File: src/rtl/shift_ctrl.sv
// shift_ctrl: round-robin front end for a shared combinational SHIFT32.
// Logical shifts use one shifter pass; rotates OR two complementary passes.
module shift_ctrl #(
    parameter int DATA_WIDTH = 32,
    parameter bit FIRST_GNT  = 1'b0
) (
    input  logic                  CLK,
    input  logic                  RST,
    input  logic                  REQ0,
    input  logic [1:0]            OP0,
    input  logic [DATA_WIDTH-1:0] D0,
    input  logic [DATA_WIDTH-1:0] AMT0,
    input  logic                  REQ1,
    input  logic [1:0]            OP1,
    input  logic [DATA_WIDTH-1:0] D1,
    input  logic [DATA_WIDTH-1:0] AMT1,
    output logic                  GNT0,
    output logic                  GNT1,
    output logic                  DONE0,
    output logic                  DONE1,
    output logic [DATA_WIDTH-1:0] RESULT,
    output logic                  BUSY,
    output logic [DATA_WIDTH-1:0] SH_D,
    output logic [DATA_WIDTH-1:0] SH_AMT,
    output logic                  SH_LNR,
    input  logic [DATA_WIDTH-1:0] SH_Y
);

    typedef enum logic [1:0] {
        S_IDLE  = 2'd0,
        S_PASS1 = 2'd1,
        S_PASS2 = 2'd2,
        S_DONE  = 2'd3
    } state_t;

    state_t                  r_state;
    state_t                  w_next;
    logic [1:0]              r_op;
    logic [DATA_WIDTH-1:0]   r_d;
    logic [DATA_WIDTH-1:0]   r_amt;
    logic                    r_owner;
    logic                    r_last;
    logic [DATA_WIDTH-1:0]   r_acc;
    logic [DATA_WIDTH-1:0]   r_result;

    logic                    w_idle;
    logic                    w_gnt0;
    logic                    w_gnt1;
    logic                    w_is_rot;
    logic [4:0]              w_rot_amt;
    logic [5:0]              w_rot_comp;

    assign w_idle     = (r_state == S_IDLE);
    assign w_is_rot   = r_op[1];
    assign w_rot_amt  = r_amt[4:0];
    assign w_rot_comp = 6'd32 - {1'b0, w_rot_amt};

    // r_last names the requester served most recently; the other wins ties
    assign w_gnt0 = w_idle && RST && REQ0 && (!REQ1 || r_last);
    assign w_gnt1 = w_idle && RST && REQ1 && (!REQ0 || !r_last);

    always_ff @(posedge CLK) begin
        if (!RST) begin
            r_state <= S_IDLE;
        end else begin
            r_state <= w_next;
        end
    end

    always_comb begin
        w_next = r_state;
        unique case (r_state)
            S_IDLE: begin
                if (w_gnt0 || w_gnt1) begin
                    w_next = S_PASS1;
                end
            end
            S_PASS1: begin
                if (w_is_rot && (w_rot_amt != 5'd0)) begin
                    w_next = S_PASS2;
                end else begin
                    w_next = S_DONE;
                end
            end
            S_PASS2: w_next = S_DONE;
            S_DONE:  w_next = S_IDLE;
            default: w_next = S_IDLE;
        endcase
    end

    always_ff @(posedge CLK) begin
        if (!RST) begin
            r_op     <= 2'b00;
            r_d      <= '0;
            r_amt    <= '0;
            r_owner  <= 1'b0;
            r_last   <= ~FIRST_GNT;
            r_acc    <= '0;
            r_result <= '0;
        end else begin
            if (w_gnt0 || w_gnt1) begin
                r_op    <= w_gnt1 ? OP1  : OP0;
                r_d     <= w_gnt1 ? D1   : D0;
                r_amt   <= w_gnt1 ? AMT1 : AMT0;
                r_owner <= w_gnt1;
                r_last  <= w_gnt1;
            end
            case (r_state)
                S_PASS1: r_acc    <= SH_Y;
                S_PASS2: r_acc    <= r_acc | SH_Y;
                S_DONE:  r_result <= r_acc;
                default: ;
            endcase
        end
    end

    always_comb begin
        SH_D   = '0;
        SH_AMT = '0;
        SH_LNR = 1'b0;
        unique case (r_state)
            S_PASS1: begin
                SH_D   = r_d;
                SH_LNR = r_op[0];
                if (w_is_rot) begin
                    SH_AMT = {{(DATA_WIDTH-5){1'b0}}, w_rot_amt};
                end else begin
                    SH_AMT = r_amt;
                end
            end
            S_PASS2: begin
                SH_D   = r_d;
                SH_LNR = ~r_op[0];
                SH_AMT = {{(DATA_WIDTH-6){1'b0}}, w_rot_comp};
            end
            default: ;
        endcase
    end

    // accumulator bypass makes RESULT valid in the same cycle as DONEx
    assign RESULT = (r_state == S_DONE) ? r_acc : r_result;
    assign DONE0  = (r_state == S_DONE) && !r_owner;
    assign DONE1  = (r_state == S_DONE) && r_owner;
    assign GNT0   = w_gnt0;
    assign GNT1   = w_gnt1;
    assign BUSY   = !w_idle;

endmodule

File: config.mk
export PLATFORM = asap7
export DESIGN_NAME = shift_ctrl
export DESIGN_NICKNAME = d
export VERILOG_FILES = /design/src/rtl/shift_ctrl.sv
export SDC_FILE = /design/constraint.sdc
export NUM_CORES = 1
export LEC_CHECK = 0
export BUFFER_PORTS_ARGS = -buffer_cell BUFx2_ASAP7_75t_R
export CORE_MARGIN = 1
export CORE_UTILIZATION = 52
export CORNER = WC
export CTS_CLUSTER_SIZE = 24
export DETAILED_ROUTE_END_ITERATION = 6
export MAX_ROUTING_LAYER = M5
export PLACE_DENSITY = 0.91
export SYNTH_ARGS = -nofsm -noshare
export SYNTH_HDL_FRONTEND = slang
export SYNTH_SLANG_ARGS = --single-unit
File: constraint.sdc
# times in ps, capacitances in fF
create_clock -name CLK -period 510 [get_ports CLK]
set_clock_uncertainty 15 [all_clocks]
set_input_delay 51 -clock CLK [delete_from_list [all_inputs] [get_ports CLK]]
set_output_delay 51 -clock CLK [all_outputs]
set_load 3 [all_outputs]
==> results of run 1 <==
cells in the mapped netlist (all sizes together):
master / n
BUF: 162
DFFHQN: 134
AND2: 105
NAND2: 105
AO21: 69
OA211: 67
NOR2: 63
INV: 39
AO32: 32
OA21: 32
OAI22: 5
XNOR2: 4
AND3: 3
OR3: 3
AND4: 1
AO211: 1
AO22: 1
NAND3: 1
OR2: 1
metal layers:
layer  share of wire [%]  global-route usage [%]  up-vias
M1                     -                       -     3488
M2                    32                    27.5     4822
M3                    51                    28.2      811
M4                    11                    4.37      167
M5                   5.4                    4.42        0
M6                     0                       -        0
M7                     0                       -        -
worst paths after layout:
path,slack (ps),endpoint,depth (start not counted)
max reg2reg,9,r_amt[7]$_SDFFE_PN0P_,9
min,5,r_acc[12]$_SDFFE_PN0P_,4
min reg2reg,80,r_acc[7]$_SDFFE_PN0P_,2
max,-6,SH_D[31],7
sequential cells by signal, summed over array words and instances, names as in the netlist:
name and flops:
r_last 1, r_op 2, r_state 2, r_result 32, r_amt 32, r_acc 32
r_d 32, r_owner 1
logic make-up (layout without fill, tap and decap cells):
family | after synthesis | in the layout | synth area share (%)
xor+xnor | 4 | 4 | 0.635
buf+inv | 201 | 633 | 14.3
simple gates | 282 | 283 | 24.6
flops | 134 | 134 | 38.7
compound gates | 207 | 207 | 21.7
worst reg2reg max path, stage by stage, from the launching register on:
cell and delay, ps:
DFFHQNx2 104, BUFx6f 43, NAND3x2 27, AO211x2 54, BUFx2 47, BUFx2 36, BUFx3 47, AND2x2 41
OA211x2 37, BUFx2 29
timing repair:
item                       in CTS  in global routing
setup buffers                  10                 23
hold buffers                  222                  6
hold endpoints to repair       99                  6
cloned                          7                  7
setup endpoints to repair      98                162
resized for setup              79                159
pin swaps                       3                  4
area by class of cell:
class	count	area, um2	share of cell area [%]
inverters	39	1.82	1.22
well taps	102	2.97	1.99
multi-input cells	494	50.1	33.5
clock buffers	19	4.24	2.84
repair inverters	2	0.175	0.117
flip-flops and latches	134	39.1	26.2
clock inverters	13	2.70	1.80
repair buffers	560	48.4	32.4
metrics by stage:
step | power (mW) | util (%) | setup TNS (ps) | setup slack, ps
after floorplan | 0.465 | - | 0 | 86.1
after global placement | 0.486 | 59.1 | 0 | 62.4
after detailed placement | 0.488 | 59.1 | 0 | 52.7
after CTS | 0.797 | 73.2 | -4.35 | -1.18
after global routing | 0.860 | 78.2 | -1112 | -22.9
final | 0.842 | 78.2 | -62.0 | -6.28
power by group through the flow:
stage               registers, mW  logic [mW]  clock network (mW)
floorplan                   0.306       0.160                   0
global route                0.303       0.272               0.284
finish                      0.302       0.264               0.276
global placement            0.308       0.178                   0
CTS                         0.299       0.223               0.274
detailed placement          0.308       0.180                   0
==> metrics.yaml, run 1 <==
status: "finished, violations left"
violations: "setup timing"
start_kind: "flop"
clk_pin_slew_ps: 26
h-tree-depth: 4
net-switching-power_mw: 0.257
wl_m2_um: 1010
synth-seq-area-share_pct: 38.7
ys_seq_elements: 134
p_int_mw: 0.582
clock_latency_ps: 125
nets: 1416
core_area_um2: 191
ant_nets: 0
io_pins: 270
cp_data_arrival_time_ps: 450
min_from: "SH_Y[12]"
gp_congestion: 0.649
wl_m4_um: 365
rsz0062_at_grt: "true"
grt_max_degree: 106
worstSetupPathType: "reg -> out"
yosysTopAreaCell: "DFFHQNx1"
slew_headroom_pct: 24.5
worst-path-buf-inv: 4
layout_commonest_cell: "BUFx2"
min_period_over_period_pct: 101
drv_slew: 0
hp-class: "in -> reg"
synth_area_leaders: "DFFHQNx1, BUFx2, AND2x2"
hold_violations: 0
dieHeight_um: 15.9
path_max_fanout: 8
port_buffers: 269
dieWidth_um: 15.9
gr-total-overflow: 0
endpoint_kind: "output pin"
peakVddDrop_v: 0.00238
grt_usage_pct: 17.3
switching_share_pct: 30.5
cpLargestDelayFamily: "buffers and inverters"
cts_tree: "done"
start_util_pct: 52.9
dp_hpwl_um: 1590
setup_viol: 31
clock-sinks: 134
layout-drive-gt1-share_pct: 67.2
dpl_cell_area_um2: 113
cp_cell_sequence: "BUFx6f, INVx4, NAND2x2, AND2x4, BUFx12f, NOR2x1, BUFx3"
cts_root_buffer: "BUFx4"
synth_top_area_share_pct: 38.7
ys_warn_count: 1
wl_um: 3180
drt_pass1_iterations: 4
final_area_um2: 149
drc_errors: 0
diodes: 0
cts_made_buffers: 17
synthCells: 828
finalNonFillerCells: 1363
fill_cells: 645
holdWs_ps: 5.36
slowest_delay_ps: 104
netlist_area_um2: 101
crit_required_ps: 444
clockBufferDepth: 2
syn2layout_area_growth_pct: 47.9
placed_cells_incl_taps: 1058
p_per_area_mw_per_mm2: 5630
die-area_um2: 254
first_iter_violations: 232
core.rowCount: 51
max_freq_ghz: 1.94
maxCapViolations: 0
wl_per_cell_um: 2.33
fin_crit_ps: 516
grt_pass1_wl_um: 4250
p_leak_nw: 2240
seqPwrFrac_pct: 35.9
vias: 9288
syn_nets: 996
r2r-start: "r_state[1]$_SDFFE_PN0P_"
crit_slowest_cell: "DFFHQNx2"
synth_area_per_cell_um2: 0.122
ys_types: 24
tightest_slew_ps: 242
crit_path_start: "r_state[1]$_SDFFE_PN0P_"
final_cell_mix: "BUFx2, DFFHQNx1, AND2x2"
pwr-share-comb_pct: 31.3
grt_pass1_vias: 8638
setup_ws_ps: -6.28
clkPwrFrac_pct: 32.7
vias_per_cell: 6.81
wl_m3_um: 1630
Note: power is estimated with default switching activity, not from simulation.
==> run 2: changes to the inputs <==
--- a/config.mk
+++ b/config.mk
@@ -6,8 +6,10 @@
 export NUM_CORES = 1
 export LEC_CHECK = 0
 export BUFFER_PORTS_ARGS = -buffer_cell BUFx2_ASAP7_75t_R
+export CELL_PAD_IN_SITES_DETAIL_PLACEMENT = 0
+export CELL_PAD_IN_SITES_GLOBAL_PLACEMENT = 1
 export CORE_MARGIN = 1
-export CORE_UTILIZATION = 52
+export CORE_UTILIZATION = 39
 export CORNER = WC
 export CTS_CLUSTER_SIZE = 24
 export DETAILED_ROUTE_END_ITERATION = 6
==> run 2 against run 1 <==
Total power decreased by 4.1%. Design area fell by 3.8%. Highest routed layer unchanged. Sequential power about the same. Fmax increased by 0.44%. Wire length fell by 15%. Die area is 29% higher. Register-to-register slack is essentially flat. Clock power fell by 7%. Count of clock-buffer cells in the layout grew 5. The flow still finishes with violations (setup timing).
==> metrics.yaml, run 2 (synthesis gave the netlist of run 1 again) <==
die-area_um2: 327  # was 254 um2
final_cell_mix: "BUFx2, DFFHQNx1, AND2x2"  # unchanged
r2r-start: "r_state[1]$_SDFFE_PN0P_"  # unchanged
layout_commonest_cell: "BUFx2"  # unchanged
net-switching-power_mw: 0.227  # was 0.257 mW
endpoint_kind: "output pin"  # unchanged
dieHeight_um: 18.1  # was 15.9 um
gp_congestion: 0.623  # was 0.649
peakVddDrop_v: 0.00271  # was 0.00238 V
use_m2_pct: 19.2  # was 27.5%
min_period_over_period_pct: 101  # about the same
seqPwrFrac_pct: 37.3  # was 35.9%
slew_headroom_pct: 28.0  # was 24.5%
pre_cts_ws_ps: 47.4  # was 52.7 ps
setup_viol: 8  # was 31
holdWs_ps: 5.02  # was 5.36 ps
dp_hpwl_um: 1640  # was 1590 um
fin_crit_ps: 514  # was 516 ps
pwr-share-comb_pct: 30.9  # was 31.3%
cts_made_buffers: 17  # unchanged
ant_nets: 0  # unchanged
vias_per_cell: 6.33  # was 6.81
nets: 1384  # was 1,416
wl_um: 2690  # was 3180 um
diodes: 0  # unchanged
vias: 8519  # was 9,288
worstSetupPathType: "reg -> out"  # unchanged
cp_data_arrival_time_ps: 448  # was 450 ps
path_max_fanout: 8  # unchanged
layout-drive-gt1-share_pct: 65.6  # was 67.2%
start_util_pct: 39.5  # was 52.9%
hold_depth: 4  # unchanged
r2r_cells: 7  # was 9
clock-sinks: 134  # unchanged
p_per_area_mw_per_mm2: 5610  # was 5630 mW/mm2
drc_errors: 0  # unchanged
port_buffers: 269  # unchanged
maxCapViolations: 0  # unchanged
wl_per_cell_um: 2.00  # was 2.33 um
switching_share_pct: 28.1  # was 30.5%
core_area_um2: 255  # was 191 um2
cts_tree: "done"  # unchanged
drv_slew: 0  # unchanged
p_int_mw: 0.578  # was 0.582 mW
rsz0062_at_grt: "true"  # unchanged
setup_ws_ps: -4.03  # was -6.28 ps
clockBufferDepth: 2  # unchanged
clock_latency_ps: 122  # was 125 ps
core.rowCount: 59  # was 51
status: "finished, violations left"  # unchanged
violations: "setup timing"  # unchanged
clkPwrFrac_pct: 31.8  # was 32.7%
tightest_slew_ps: 230  # was 242 ps
grt_pass1_wl_um: 3920  # was 4250 um
hp-class: "in -> reg"  # unchanged
syn2layout_area_growth_pct: 42.3  # was 47.9%
hold-path-endpoint: "r_acc[19]$_SDFFE_PN0P_"  # was r_acc[12]$_SDFFE_PN0P_
gr-total-overflow: 0  # unchanged
io_pins: 270  # unchanged
dieWidth_um: 18.1  # was 15.9 um
max_freq_ghz: 1.95  # was 1.94 GHz
grt.busiest_layer: "M2"  # was M3
r2r_slack_ps: 10  # was 9 ps
first_iter_violations: 201  # was 232
start_kind: "flop"  # unchanged
use_m3_pct: 18.0  # was 28.2%
crit_required_ps: 444  # about the same
grt_usage_pct: 12.1  # was 17.3%
h-tree-depth: 4  # unchanged
p_leak_nw: 2130  # was 2240 nW
hold_violations: 0  # unchanged
grt_max_degree: 136  # was 106
cts_root_buffer: "BUFx4"  # unchanged
worstReg2RegEnd: "r_d[27]$_SDFFE_PN0P_"  # was r_amt[7]$_SDFFE_PN0P_
drt_pass1_iterations: 4  # unchanged
clk_pin_slew_ps: 22  # was 26 ps
min_from: "SH_Y[19]"  # was SH_Y[12]
m4_usage_pct: 5.19  # was 4.37%
grt_pass1_vias: 8319  # was 8,638
run 2: changes by cell type in the layout (fill, tap and decap cells not counted), moves of 3 or more:
cell	before	now
BUFx2	444	437
BUFx3	40	24
BUFx6f	60	56
INVx6	5	2
NAND2x1	94	103
NAND2x2	11	2
NOR2x1	36	39
NOR2x2	27	24
run 2: critical path, stage by stage (launching register included):
cell and delay, ps:
DFFHQNx2 122, BUFx6f 43, NAND2x2 16, AND2x6 48, BUFx12f 36, NOR2x1 18
BUFx3 37
run 2: area by class of cell:
type	instances	area (um2)
tap	118	3.44
clock inverter	7	0.685
fill	1186	112
multi-input combinational	493	49.2
clock buffer	24	4.68
timing repair buffer	529	44.7
inverter	39	1.85
sequential	134	39.1
timing repair inverter	2	0.175
run 2: worst max-delay path by stage:
stage          slack, ps          to               startpoint  cells after the start
6_report              -4     SH_D[9]  r_state[0]$_SDFFE_PN0P_                      6
3_3_place_gp          57   SH_AMT[0]  r_state[1]$_SDFFE_PN0P_                      6
2_1_floorplan         86   SH_AMT[0]  r_state[1]$_SDFFE_PN0P_                      6
3_5_place_dp          47   SH_AMT[0]  r_state[1]$_SDFFE_PN0P_                      6
5_1_grt              -18     SH_D[4]  r_state[0]$_SDFFE_PN0P_                      6
4_1_cts              -20  SH_AMT[18]  r_state[0]$_SDFFE_PN0P_                      6
run 2: stage by stage:
step           power, mW  instances  util (%)  setup TNS (ps)  area [um2]
2_1_floorplan      0.465        828         -               0         101
3_3_place_gp       0.488       1071      44.4               0         113
3_5_place_dp       0.489       1071      44.4               0         113
4_1_cts            0.785       1328      53.7            -440         137
5_1_grt            0.830       1346      56.3           -1090         144
6_report           0.807       1346      56.3           -20.1         144
run 2: metal layers:
metal | routed length [um] | share of wire [%]
M4 | 338 | 13
M2 | 949 | 35
M6 | 0 | 0
M5 | 134 | 5.0
M7 | 0 | 0
M3 | 1270 | 47
run 2: what timing repair did:
item                                   4_1_cts  5_1_grt
gates cloned                                 4        4
pin swaps                                    1        2
endpoints found under the hold margin       99        9
setup buffers                               11        5
gates resized for setup                     56      133
setup endpoints to repair                   93      135
hold buffers                               212        9
run 2: power by group through the flow:
| stage | combinational [mW] | clock (mW) | sequential, mW |
|---|---|---|---|
| 6_report | 0.249 | 0.257 | 0.301 |
| 5_1_grt | 0.260 | 0.268 | 0.302 |
| 4_1_cts | 0.225 | 0.261 | 0.300 |
| 3_5_place_dp | 0.181 | 0 | 0.308 |
| 3_3_place_gp | 0.179 | 0 | 0.308 |
| 2_1_floorplan | 0.160 | 0 | 0.306 |
==> run 3: changes to the inputs <==
--- a/config.mk
+++ b/config.mk
@@ -9,12 +9,12 @@
 export CELL_PAD_IN_SITES_DETAIL_PLACEMENT = 0
 export CELL_PAD_IN_SITES_GLOBAL_PLACEMENT = 1
 export CORE_MARGIN = 1
-export CORE_UTILIZATION = 39
+export CORE_UTILIZATION = 35
 export CORNER = WC
 export CTS_CLUSTER_SIZE = 24
 export DETAILED_ROUTE_END_ITERATION = 6
 export MAX_ROUTING_LAYER = M5
-export PLACE_DENSITY = 0.91
+export PLACE_DENSITY = 0.87
 export SYNTH_ARGS = -nofsm -noshare
 export SYNTH_HDL_FRONTEND = slang
 export SYNTH_SLANG_ARGS = --single-unit
==> constraint.sdc (replaced) <==
# times in ps, capacitances in fF
create_clock -name CLK -period 450 [get_ports CLK]
set_clock_uncertainty 15 [all_clocks]
set_input_delay 45 -clock CLK [delete_from_list [all_inputs] [get_ports CLK]]
set_output_delay 45 -clock CLK [all_outputs]
set_load 3 [all_outputs]
==> run 3 against run 2 <==
The run still ends with setup timing unresolved. Total power grew 25%. Register-to-register slack worse by 57 ps. Setup slack worse by 53 ps. Sequential share of layout area is 2.8 points lower. Sequential power is 14% higher. Non-clock buffer count increased by 60. Sequential cell count unchanged. Cell count grew 4.9%. Wire length increased by 13%. Design area up 12%. Utilization increased by 0.22 points. Critical path type unchanged. Critical endpoint is now GNT1.
==> metrics.yaml, run 3 (synthesis gave the netlist of run 1 again) <==
pre_cts_ws_ps: -1.21  # was 47.4 ps
dieWidth_um: 19.0  # was 18.1 um
cts_tree: "done"  # unchanged
p_leak_nw: 2610  # was 2130 nW
peakVddDrop_v: 0.00274  # was 0.00271 V
final_area_um2: 160  # was 144 um2
ant_nets: 0  # unchanged
crit_required_ps: 390  # was 444 ps
crit_top_cell: "BUFx6f"
first_iter_violations: 206  # was 201
layout-drive-gt1-share_pct: 69.1  # was 65.6%
min_period_over_period_pct: 113
crit_cells: 7  # was 6
gp_congestion: 0.627  # was 0.623
layout_commonest_cell: "BUFx2"  # unchanged
final_cell_mix: "BUFx2, DFFHQNx1, NAND2x1"  # was BUFx2, DFFHQNx1, AND2x2
setup_ws_ps: -57.1  # was -4.03 ps
gr-total-overflow: 0  # unchanged
worst-path-buf-inv: 5  # was 3
maxCapViolations: 0  # unchanged
rsz0062_at_grt: "true"  # unchanged
port_buffers: 269  # unchanged
hold_violations: 0  # unchanged
r2r_cells: 11  # was 7
dieHeight_um: 19.0  # was 18.1 um
clockBufferDepth: 2  # unchanged
path_max_fanout: 4  # was 8
cp_data_arrival_time_ps: 447  # was 448 ps
nets: 1443  # was 1,384
cts_root_buffer: "BUFx4"  # unchanged
vias: 9079  # was 8,519
grt_max_degree: 82  # was 136
dp_hpwl_um: 1720  # was 1640 um
syn2layout_area_growth_pct: 58.7  # was 42.3%
clock_latency_ps: 123  # was 122 ps
r2r_slack_ps: -47  # was 10 ps
worstReg2RegEnd: "r_d[13]$_SDFFE_PN0P_"  # was r_d[27]$_SDFFE_PN0P_
grt_pass1_wl_um: 4410  # was 3920 um
cts_made_buffers: 17  # unchanged
critPathCapture: "GNT1"  # was SH_D[9]
core_area_um2: 284  # was 255 um2
io_pins: 270  # unchanged
diodes: 0  # unchanged
grt_usage_pct: 12.4  # was 12.1%
fin_crit_ps: 507
start_kind: "flop"  # unchanged
clk_pin_slew_ps: 25  # was 22 ps
slew_headroom_pct: 27.0  # was 28.0%
wl_um: 3050  # was 2690 um
status: "finished, violations left"  # unchanged
core.rowCount: 62  # was 59
max_freq_ghz: 1.97
drt_pass1_iterations: 4  # unchanged
cp_cell_sequence: "BUFx6f, BUFx2, BUFx6f, NAND3x2, AO211x2, INVx4, BUFx6f"  # was BUFx6f, NAND2x2, AND2x6, BUFx12f, NOR2x1, BUFx3
vias_per_cell: 6.43  # was 6.33
cpLargestDelayFamily: "buffers and inverters"  # was flip-flops
die-area_um2: 361  # was 327 um2
tightest_slew_ps: 234  # was 230 ps
dpl_cell_area_um2: 114  # was 113 um2
holdWs_ps: 7.30  # was 5.02 ps
hp-class: "in -> reg"  # unchanged
violations: "setup timing"  # unchanged
wl_per_cell_um: 2.16  # was 2.00 um
drc_errors: 0  # unchanged
grt_pass1_vias: 8632  # was 8,319
r2r-start: "r_state[1]$_SDFFE_PN0P_"  # unchanged
crit_slowest_cell: "DFFHQNx2"  # unchanged
drv_slew: 0  # unchanged
clock-sinks: 134  # unchanged
start_util_pct: 35.6  # was 39.5%
fill_cells: 1260  # was 1,186
setup_viol: 165  # was 8
slowest_delay_ps: 108  # was 122 ps
h-tree-depth: 4  # unchanged
crit_path_start: "r_state[1]$_SDFFE_PN0P_"  # was r_state[0]$_SDFFE_PN0P_
worstSetupPathType: "reg -> out"  # unchanged
p_per_area_mw_per_mm2: 6270  # was 5610 mW/mm2
endpoint_kind: "output pin"  # unchanged
## run 3: report_power, final
group | total (mW) | internal [mW] | switching (mW)
logic | 0.321 | 0.184 | 0.135
registers | 0.343 | 0.322 | 0.0212
clock network | 0.342 | 0.217 | 0.125
## run 3: per-stage QoR
| stage | setup TNS (ps) | power [mW] | std cells | util [%] |
|---|---|---|---|---|
| after floorplan | 0 | 0.527 | 828 | - |
| after global placement | 0 | 0.555 | 1085 | 40.3 |
| after detailed placement | -1.21 | 0.556 | 1085 | 40.3 |
| after CTS | -5613 | 0.980 | 1379 | 53.0 |
| after global routing | -9671 | 1.03 | 1412 | 56.5 |
| final | -7375 | 1.01 | 1412 | 56.5 |
## run 3: cell type report
cell class / count / area (um2) / share of cell area [%]
Clock inverter: 7 / 0.948 / 0.591
Timing Repair Buffer: 589 / 57.9 / 36.1
Sequential cell: 134 / 39.1 / 24.4
Multi-Input combinational cell: 494 / 51.4 / 32.1
Tap cell: 124 / 3.62 / 2.25
Inverter: 39 / 1.78 / 1.11
Clock buffer: 25 / 5.67 / 3.54
## run 3: repair_timing
action / 4_1_cts / 5_1_grt
gates resized for setup: 263 / 134
cloned: 10 / 16
setup buffers: 25 / 18
endpoints found under the setup margin: 128 / 195
pin swaps: 5 / 13
endpoints found under the hold margin: 98 / 2
hold buffers: 228 / 2
## run 3: how the worst min path moves through the flow
stage / start / end / slack [ps] / cells past startpoint
3_3_place_gp: SH_Y[13] / r_acc[13]$_SDFFE_PN0P_ / 72 / 2
6_report: REQ1 / r_state[0]$_SDFFE_PN0P_ / 7 / 4
5_1_grt: D1[15] / r_d[15]$_SDFFE_PN0P_ / -0.1 / 4
4_1_cts: REQ1 / r_state[0]$_SDFFE_PN0P_ / 5 / 4
3_5_place_dp: SH_Y[5] / r_acc[5]$_SDFFE_PN0P_ / 72 / 2
2_1_floorplan: SH_Y[0] / r_acc[0]$_SDFFE_PN0P_ / 72 / 2
## run 3: routing by layer
layer  wire length [um]  global-route usage [%]  up-vias
M3                 1440                    18.3      711
M1                    -                       -     3543
M5                  127                    3.07        0
M7                    0                       -        -
M4                  351                    4.31      133
M6                    0                       -        0
M2                 1130                    21.1     4692
## run 3: worst register-to-register path, stage by stage (launching register included)
cell and delay, ps:
DFFHQNx2 108, BUFx6f 38, BUFx2 29, BUFx6f 27, NAND3x2 22, AO211x2 49, BUFx6f 35, BUFx12f 29
BUFx6f 30, BUFx12f 23, AND2x2 29, OA211x2 39
